<file path="src/rtl/stump_sequencer.sv">
// stump_sequencer
// Sequencing stage in front of the Stump control decoder. It holds the
// FETCH / EXECUTE / MEMORY state machine, the instruction register (ir) and
// the condition-code register (cc). It stretches FETCH and MEMORY while memory
// is not ready, and it counts retired instructions.
//
// Optional build macro: STUMP_SINGLE_STEP_EN
//   When it is defined, the design has an extra input `step`. FETCH then
//   advances only on an edge where mem_ready and step are both high. A
//   one-cycle step pulse runs exactly one instruction. Holding step high runs
//   freely.
//
// Handshake: mem_ready works as a one-sided completion strobe. A FETCH or
// MEMORY access finishes on the rising edge where mem_ready=1 is sampled.
// While the machine waits, stall is high. There is no back-pressure toward
// memory. EXECUTE ignores mem_ready.
module stump_sequencer #(
   parameter int          CNT_WIDTH = 16,
   parameter logic [15:0] IR_RESET  = 16'h0000
) (
   input  logic                 clk,
   input  logic                 rst,
   input  logic [15:0]          mem_rdata,
   input  logic                 mem_ready,
   input  logic                 cc_en,
   input  logic [3:0]           cc_in,
`ifdef STUMP_SINGLE_STEP_EN
   input  logic                 step,
`endif
   output logic [1:0]           state,
   output logic [15:0]          ir,
   output logic [3:0]           cc,
   output logic                 stall,
   output logic [CNT_WIDTH-1:0] instr_count
);

   // State encoding. The decoder downstream sees these values directly.
   localparam logic [1:0] S_FETCH   = 2'b00;
   localparam logic [1:0] S_EXECUTE = 2'b01;
   localparam logic [1:0] S_MEMORY  = 2'b10;
   localparam logic [1:0] S_ILLEGAL = 2'b11;

   // ir[15:13] opcode class that needs a data-memory cycle
   localparam logic [2:0] OP_LDST   = 3'b011;

   logic [1:0]           state_q, state_d;
   logic [15:0]          ir_q, ir_d;
   logic [3:0]           cc_q, cc_d;
   logic [CNT_WIDTH-1:0] count_q, count_d;

   logic                 in_fetch;
   logic                 in_execute;
   logic                 in_memory;
   logic                 fetch_go;
   logic                 is_ldst;
   logic                 retire;

   // One-hot style views of the current state
   always_comb begin
      in_fetch   = (state_q == S_FETCH);
      in_execute = (state_q == S_EXECUTE);
      in_memory  = (state_q == S_MEMORY);
      is_ldst    = (ir_q[15:13] == OP_LDST);
   end

   // Condition for leaving FETCH. With single-step, a step pulse also gates it.
`ifdef STUMP_SINGLE_STEP_EN
   always_comb begin
      fetch_go = mem_ready && step;
   end
`else
   always_comb begin
      fetch_go = mem_ready;
   end
`endif

   // Stall is combinational. FETCH waits on fetch_go, MEMORY waits on mem_ready.
   always_comb begin
      stall = (in_fetch && !fetch_go) || (in_memory && !mem_ready);
   end

   // Next state, ir load and retire strobe
   always_comb begin
      state_d = state_q;
      ir_d    = ir_q;
      retire  = 1'b0;
      case (state_q)
         S_FETCH: begin
            if (fetch_go) begin
               state_d = S_EXECUTE;
               ir_d    = mem_rdata;
            end
         end
         S_EXECUTE: begin
            if (is_ldst) begin
               state_d = S_MEMORY;
            end else begin
               state_d = S_FETCH;
               retire  = 1'b1;
            end
         end
         S_MEMORY: begin
            if (mem_ready) begin
               state_d = S_FETCH;
               retire  = 1'b1;
            end
         end
         S_ILLEGAL: begin
            // Recovers to FETCH and does not count as a retirement
            state_d = S_FETCH;
         end
         default: begin
            state_d = S_FETCH;
         end
      endcase
   end

   // Flags load only on an EXECUTE edge that has cc_en. The load happens on
   // the same edge as the state change.
   always_comb begin
      cc_d = cc_q;
      if (in_execute && cc_en) begin
         cc_d = cc_in;
      end
   end

   // Retired-instruction counter. It wraps silently at all-ones.
   always_comb begin
      count_d = count_q;
      if (retire) begin
         count_d = count_q + {{(CNT_WIDTH-1){1'b0}}, 1'b1};
      end
   end

   // State registers with an asynchronous active-high reset
   always_ff @(posedge clk or posedge rst) begin
      if (rst) begin
         state_q <= S_FETCH;
         ir_q    <= IR_RESET;
         cc_q    <= 4'b0000;
         count_q <= '0;
      end else begin
         state_q <= state_d;
         ir_q    <= ir_d;
         cc_q    <= cc_d;
         count_q <= count_d;
      end
   end

   // Outputs come straight from the registers
   always_comb begin
      state       = state_q;
      ir          = ir_q;
      cc          = cc_q;
      instr_count = count_q;
   end

endmodule

</file>
<file path="config.mk">
export PLATFORM = asap7
export DESIGN_NAME = stump_sequencer
export DESIGN_NICKNAME = d
export VERILOG_FILES = /design/src/rtl/stump_sequencer.sv
export SDC_FILE = /design/constraint.sdc
export NUM_CORES = 1
export LEC_CHECK = 0
export BUFFER_PORTS_ARGS = -buffer_cell BUFx2_ASAP7_75t_R
export CAP_MARGIN = 5
export CORE_ASPECT_RATIO = 0.75
export CORE_UTILIZATION = 30
export CORNER = WC
export DETAILED_ROUTE_END_ITERATION = 16
export MAX_ROUTING_LAYER = M5
export PLACE_DENSITY_LB_ADDON = 0.15
export SETUP_SLACK_MARGIN = 5.0
export SLEW_MARGIN = 20
export SYNTH_ARGS = -nofsm -noshare
export SYNTH_HDL_FRONTEND = slang
export SYNTH_SLANG_ARGS = --single-unit
</file>
<file path="constraint.sdc">
# times in ps, capacitances in fF
create_clock -name clk -period 665 [get_ports clk]
set_input_delay 33.25 -clock clk [delete_from_list [all_inputs] [get_ports clk]]
set_output_delay 33.25 -clock clk [all_outputs]
set_load 0.5 [all_outputs]
</file>
==> results of run 1 <==
==> logic make-up after synthesis <==
kind of cell / synth area share [%]
buffers and inverters: 8.81
AND/OR/NAND/NOR: 14.7
flip-flops: 55.1
AO/OA/AOI/OAI: 13.7
XOR/XNOR: 7.59
other: 0.167
==> repair_timing <==
item                      CTS  global route
setup buffers               0             0
hold endpoints to repair   12             0
hold buffers                6             0
==> where the power goes <==
group | internal [mW] | leakage (nW) | switching [mW]
sequential | 0.0702 | 101 | 0.0102
combinational | 0.0400 | 226 | 0.0263
clock | 0.0209 | 17.8 | 0.0176
==> metal layers <==
| layer | track usage [%] | part of all wire, % |
|---|---|---|
| M3 | 8.06 | 40 |
| M6 | - | 0 |
| M5 | 1.84 | 5.2 |
| M7 | - | 0 |
| M4 | 2.65 | 9.9 |
| M2 | 11.8 | 44 |
==> synth_stat cells <==
library cell,count,area share [%]
INVx1,39,6.5
DFFASRHQNx1,38,55
OA21x2,21,8.2
OR2x2,18,6.0
OR3x1,8,2.7
XNOR2x2,8,4.9
AO21x1,7,2.3
AND2x2,6,2.0
OAI21x1,4,1.8
XNOR2x1,4,2.7
OR4x1,3,1.2
BUFx2,2,0.56
BUFx3,2,0.67
NOR2x1,2,0.67
OR4x2,2,0.89
AO211x2,1,0.89
AO32x1,1,0.45
BUFx6f,1,0.56
INVx2,1,0.22
INVx3,1,0.28
NAND2x1,1,0.33
OR2x4,1,0.45
OR5x1,1,0.45
TIEHIx1,1,0.17
==> worst reg2reg max path, stage delays in order (launching register included) <==
cell and delay [ps]:
DFFASRHQNx1 109, INVx3 21, OR3x1 100, INVx1 129
OA21x2 66
==> path summary, 6_finish.rpt <==
| path | depth (start not counted) | endpoint | slack, ps |
|---|---|---|---|
| max | 4 | ir[6] | 215 |
| min | 3 | ir[3] | 5 |
| max reg2reg | 4 | ir[6] | 215 |
| min reg2reg | 2 | ir[12] | 106 |
| max in group asynchronous | 6 | instr_count[8] | 538 |
| min in group asynchronous | 4 | ir[2] | 15 |
==> per-stage QoR <==
stage	std cells	setup WS [ps]	hold WS [ps]	total power [mW]	util, %
finish	342	215	5.50	0.186	42.1
global route	342	183	0.369	0.194	42.1
CTS	342	206	3.72	0.188	42.1
detailed placement	328	209	54.7	0.149	40.4
global placement	325	216	74.2	0.149	39.8
floorplan	210	283	48.1	0.126	-
==> registers in the layout, summed over array words and instances, names as in the netlist <==
| register | count |
|---|---|
| state | 2 |
| ir | 16 |
| instr_count | 16 |
| cc | 4 |
==> final cells by class <==
class	count	area [um^2]	share of cell area, %
clock buffers	7	0.919	2.60
clock inverters	1	0.0729	0.206
inverters	41	1.85	5.23
multi-input cells	88	9.39	26.5
flip-flops and latches	38	14.4	40.7
well taps	58	1.69	4.78
tie cells	38	1.66	4.70
repair buffers	71	5.39	15.2
==> flow_summary.toml, run 1 <==
[clock_network]
clkTransAtPathRegs_ps = 35
clk_latency_ps = 79
htree_levels = 2
clock_path_buffers = 2
cts_buffers = 5
cts_tree = "built"
cts_sinks = 38
clock_tree.root_cell = "BUFx4"
ctsResizeCount = 0

[routing]
detail-route-antenna-nets = 0
wl_m2_um = 214
drc = 0
wl_m3_um = 196
drt_iter0_drc = 42
wl_per_cell_um = 1.42
vias = 1753
drt-total-wl_um = 485
wl_m4_um = 48
drt_first_pass_iters = 2
routed_via_density = 5.13

[timing]
fin_setup_tns_ps = 0
slew_violations = 0
worst_pin_slew_ps = 189
setup_viol = 0
rsz0062_at_grt = "no"
slew_headroom_pct = 40.9
min_period_ps = 450
timing.fmax_ghz = 2.22
clock_skew_ps = 4.46
hold_viol = 0
post-route-period-util_pct = 67.6

[worst_setup_path]
critPathMaxStageDelay_ps = 125
endpoint_kind = "register"
critPathLaunch = "state[0]"
timing.critical_path.arrival_ps = 503
slowest_stage = "INVx1"
critPathBufInv = 2
r2r_start = "state[0]"
worstPathRequired_ps = 718
cp_top_family = "buffers and inverters"
startpoint_type = "register"
critPathMaxFanout = 17
worstSetupPathType = "reg2reg"
path_cells = "INVx3 -> OR3x1 -> INVx1 -> OA21x2"

[synth]
syn-cell-area_um2 = 26.1
synthCells = 173
yosysUniqueCellTypes = 24
synth-seq-area-share_pct = 55.1
yosysWarnings = 1
synth.avg_cell_area_um2 = 0.151
synth-seq-cells = 38

[die]
core_area_um2 = 84.1
dieArea_um2 = 129
die_y_um = 10.1
ioPinCount = 63
die_x_um = 12.8
start_util_pct = 31.1
num_rows = 29

[power]
power.leakage_nw = 345
vdd.ir_drop.worst_v = 0.00251
power.density_nw_per_um2 = 5250

[global_routing]
overflow = 0
grt_usage_pct = 6.38
grt_pass1_wl_um = 803
grt_max_degree = 18
grt_pass1_vias = 1766

[place]
post_dp_cell_area_um2 = 34.0
globalplace.congestion = 0.557
port_buffers = 62
hpwl_um = 392

[cells_and_area]
layout_commonest_cell = "BUFx2"
drive_above_1_share_pct = 48.9
antenna_cells = 0
fillerInstances = 475
stdcell_area_um2 = 35.4
areaGrowthSynthToFinish_pct = 35.4
final_cell_mix = "BUFx2, INVx1, DFFASRHQNx1, TIEHIx1, OA21x2"
nNetsFinal = 307

[status]
status = "completed"

[min_path]
hp-class = "in2reg"
min_from = "mem_rdata[3]"

[flow_run]
drv_cap = 0
(Power assumes the default switching activity.)
==> inputs of run 2 (changes only) <==
- clock period: 665 -> 380 ps (I/O delays scaled with it)
==> flow_summary.toml, run 2 (same netlist as run 1, synthesis figures left out) <==
[status]
status = "completed"

[worst_setup_path]
r2r_start = "state[0]"
critPathMaxFanout = 6
critPathLaunch = "state[0]"
worstPathRequired_ps = 433
timing.critical_path.arrival_ps = 411
worstSetupPathType = "reg2reg"
endpoint_kind = "register"
startpoint_type = "register"

[global_routing]
grt_pass1_vias = 2009
grt_pass1_wl_um = 885
overflow = 0
grt_max_degree = 18
grt_usage_pct = 6.98

[routing]
drt_iter0_drc = 32
wl_per_cell_um = 1.41
drt_first_pass_iters = 3
wl_m3_um = 238
routed_via_density = 5.10
detail-route-antenna-nets = 0
wl_m4_um = 46
wl_m2_um = 222
drt-total-wl_um = 535
drc = 0
vias = 1939

[clock_network]
htree_levels = 2
clock_tree.root_cell = "BUFx4"
clkTransAtPathRegs_ps = 36
cts_buffers = 5
clk_latency_ps = 80
cts_sinks = 38
clock_path_buffers = 2
cts_tree = "built"
cts_setup_buffers = 0

[place]
port_buffers = 62
globalplace.congestion = 0.532
hpwl_um = 408

[cells_and_area]
antenna_cells = 0
final_core_util_pct = 45.2
layout_commonest_cell = "BUFx2"
final_cell_mix = "BUFx2, INVx1, DFFASRHQNx1, TIEHIx1, OA21x2"
drive_above_1_share_pct = 55.3
areaGrowthSynthToFinish_pct = 45.5
nNetsFinal = 345

[timing]
clock_skew_ps = 5.43
timing.fmax_ghz = 2.79
slew_violations = 0
min_period_ps = 358
post-route-period-util_pct = 94.3
hold_viol = 0
worst_pin_slew_ps = 92.8
slew_headroom_pct = 71.0
rsz0062_at_grt = "no"
setup_viol = 0

[die]
dieArea_um2 = 129
start_util_pct = 31.1
ioPinCount = 63
num_rows = 29
core_area_um2 = 84.1
die_x_um = 12.8
die_y_um = 10.1

[min_path]
min_from = "mem_ready"
hp-class = "in2reg"

[power]
total_power_mw = 0.334
power.leakage_nw = 380
vdd.ir_drop.worst_v = 0.00371
power.density_nw_per_um2 = 8780

[flow_run]
drv_cap = 0
[run 2: repair_timing]
item | in CTS | in global routing
hold endpoints to repair | 30 | 0
gates resized for setup | 0 | 1
hold buffers | 32 | 0
endpoints found under the setup margin | 0 | 4
[run 2: critical path: stages, from the launching register on]
cell	delay, ps
DFFASRHQNx1	109
INVx3	17
OR3x1	58
AO21x2	54
OR3x1	49
XNOR2x2	44
[run 2: area by class of cell]
type	instances	area, um^2
tie	38	1.66
clock buffer	6	0.685
timing repair buffer	109	8.18
sequential	38	14.4
clock inverter	2	0.146
tap	58	1.69
inverter	41	1.85
fill	466	46.1
multi-input combinational	88	9.40
[run 2: power by group]
group          internal [mW]  switching, mW
registers              0.123         0.0125
clock network         0.0272         0.0309
logic                 0.0832         0.0568
total                  0.233          0.100
[run 2: routing by layer]
layer	vias up	part of all wire [%]	track usage [%]
M3	96	44	10.3
M7	-	0	-
M5	0	5.0	1.91
M1	782	-	-
M6	0	0	-
M4	38	8.6	2.71
M2	1023	41	11.5
[run 2: worst paths after layout]
path | endpoint | slack, ps | cells past startpoint
hold / removal | state[1] | 7 | 4
hold reg to reg | ir[5] | 105 | 2
setup / recovery | instr_count[15] | 22 | 5
min in group asynchronous | ir[7] | 18 | 5
max in group asynchronous | cc[0] | 253 | 7
setup reg to reg | instr_count[15] | 22 | 5
[run 2: through the flow]
step / std cells / cell area (um^2) / setup WS, ps / TNS (ps) / hold slack, ps
floorplan: 210 / 27.8 / -2.21 / -2.31 / 33.8
global placement: 338 / 34.5 / 21.1 / 0 / 60.0
detailed placement: 340 / 34.8 / 17.1 / 0 / 41.8
CTS: 380 / 38.0 / 12.5 / 0 / 5.75
global route: 380 / 38.0 / 8.10 / 0 / 8.86
finish: 380 / 38.0 / 21.6 / 0 / 7.19
==> inputs of run 3 (changes only) <==
- PLACE_DENSITY_LB_ADDON: 0.15 -> 0.08
==> flow_summary.toml, run 3 (same netlist as run 1, synthesis figures left out) <==
[flow_run]
drv_cap = 0

[routing]
routed_via_density = 5.18
vias = 1977
detail-route-antenna-nets = 0
drc = 0
drt_first_pass_iters = 2
wl_per_cell_um = 1.40
drt-total-wl_um = 533
drt_iter0_drc = 28

[timing]
setup_viol = 0
holdWs_ps = 7.39
min_period_ps = 362
post-route-period-util_pct = 95.3
worst_pin_slew_ps = 150
slew_headroom_pct = 53.0
rsz0062_at_grt = "no"
slew_violations = 0
fin_setup_tns_ps = 0
timing.fmax_ghz = 2.76
clock_skew_ps = 6.09
fin_ws_ps = 17.7
hold_viol = 0

[min_path]
hp-class = "in2reg"
hold_depth = 4
whs_endpoint = "state[1]"
min_from = "mem_ready"

[worst_setup_path]
r2r_end = "instr_count[15]"
startpoint_type = "register"
timing.critical_path.arrival_ps = 414
worstSetupPathType = "reg2reg"
r2r_start = "instr_count[4]"
reg2reg_slack_ps = 18
worstPathRequired_ps = 432
rr_worst_depth = 5
critPathMaxFanout = 7
endpoint_kind = "register"

[cells_and_area]
final_core_util_pct = 45.3
antenna_cells = 0
final_cell_mix = "BUFx2, INVx1, DFFASRHQNx1, TIEHIx1, OA21x2"
nNetsFinal = 347
areaGrowthSynthToFinish_pct = 45.8
drive_above_1_share_pct = 55.6
fillerInstances = 458
multi_input_area_um2 = 9.40
layout_commonest_cell = "BUFx2"
final-instance-count-excl-fill = 382
stdcell_area_um2 = 38.1
register_area_um2 = 14.4

[die]
start_util_pct = 31.1
core_area_um2 = 84.1
num_rows = 29
die_y_um = 10.1
dieArea_um2 = 129
die_x_um = 12.8
ioPinCount = 63

[global_routing]
grt_pass1_wl_um = 873
grt_max_degree = 23
grt_pass1_vias = 1904
grt_usage_pct = 6.84
overflow = 0

[clock_network]
clock_tree.root_cell = "BUFx4"
cts_sinks = 38
clk_latency_ps = 80
htree_levels = 2
cts_tree = "built"
clkTransAtPathRegs_ps = 36
clock_path_buffers = 2
cts_buffers = 5

[place]
post_dp_cell_area_um2 = 34.6
place_inst = 340
dp_slack_ps = 7.93
port_buffers = 62
hpwl_um = 413
globalplace.congestion = 0.555

[power]
total_power_mw = 0.343
vdd.ir_drop.worst_v = 0.00323
power.density_nw_per_um2 = 9000
power.leakage_nw = 383

[status]
status = "completed"
run 3: cell types whose count changed in the layout (fill, tap and decap cells not counted):
cell    previous run  this run
BUFx10             1         2
BUFx2            105       109
BUFx6f             1         0
BUFx8              1         0
INVx3              3         2
run 3: final cells by class:
cell class	count	share of cell area, %
multi-input combinational	88	24.7
tie	38	4.36
tap	58	4.44
clock buffer	7	2.41
timing repair buffer	111	21.3
inverter	41	4.86
clock inverter	1	0.191
sequential	38	37.8
run 3: critical path, cell delays in order (launching register included):
cell	delay, ps
DFFASRHQNx1	97
OR3x1	55
OR2x2	38
AO21x2	50
OR3x1	50
XNOR2x2	44
run 3: metal layers:
metal / up-vias / GRT usage [%] / routed length [um]
M7: - / - / 0
M6: 0 / - / 0
M5: 0 / 1.81 / 24
M4: 33 / 2.80 / 49
M3: 99 / 8.87 / 214
M2: 1061 / 12.6 / 245
M1: 784 / - / -
run 3: worst max-delay path by stage:
stage	to	cells past startpoint	startpoint
global placement	instr_count[15]	5	instr_count[0]
CTS	ir[8]	6	state[0]
finish	instr_count[15]	5	instr_count[4]
global route	instr_count[15]	5	instr_count[1]
detailed placement	instr_count[15]	5	instr_count[0]
floorplan	instr_count[15]	6	instr_count[4]
run 3: power breakdown:
| part | switching (mW) | internal (mW) | total [mW] |
|---|---|---|---|
| clock | 0.0304 | 0.0367 | 0.0671 |
| sequential | 0.0132 | 0.123 | 0.136 |
| combinational | 0.0557 | 0.0839 | 0.140 |
| total | 0.0994 | 0.244 | 0.343 |
run 3: what timing repair did:
item | CTS | global route
endpoints found under the hold margin | 41 | 0
setup buffers | 0 | 4
setup endpoints to repair | 1 | 11
hold buffers | 30 | 0
resized for setup | 1 | 1
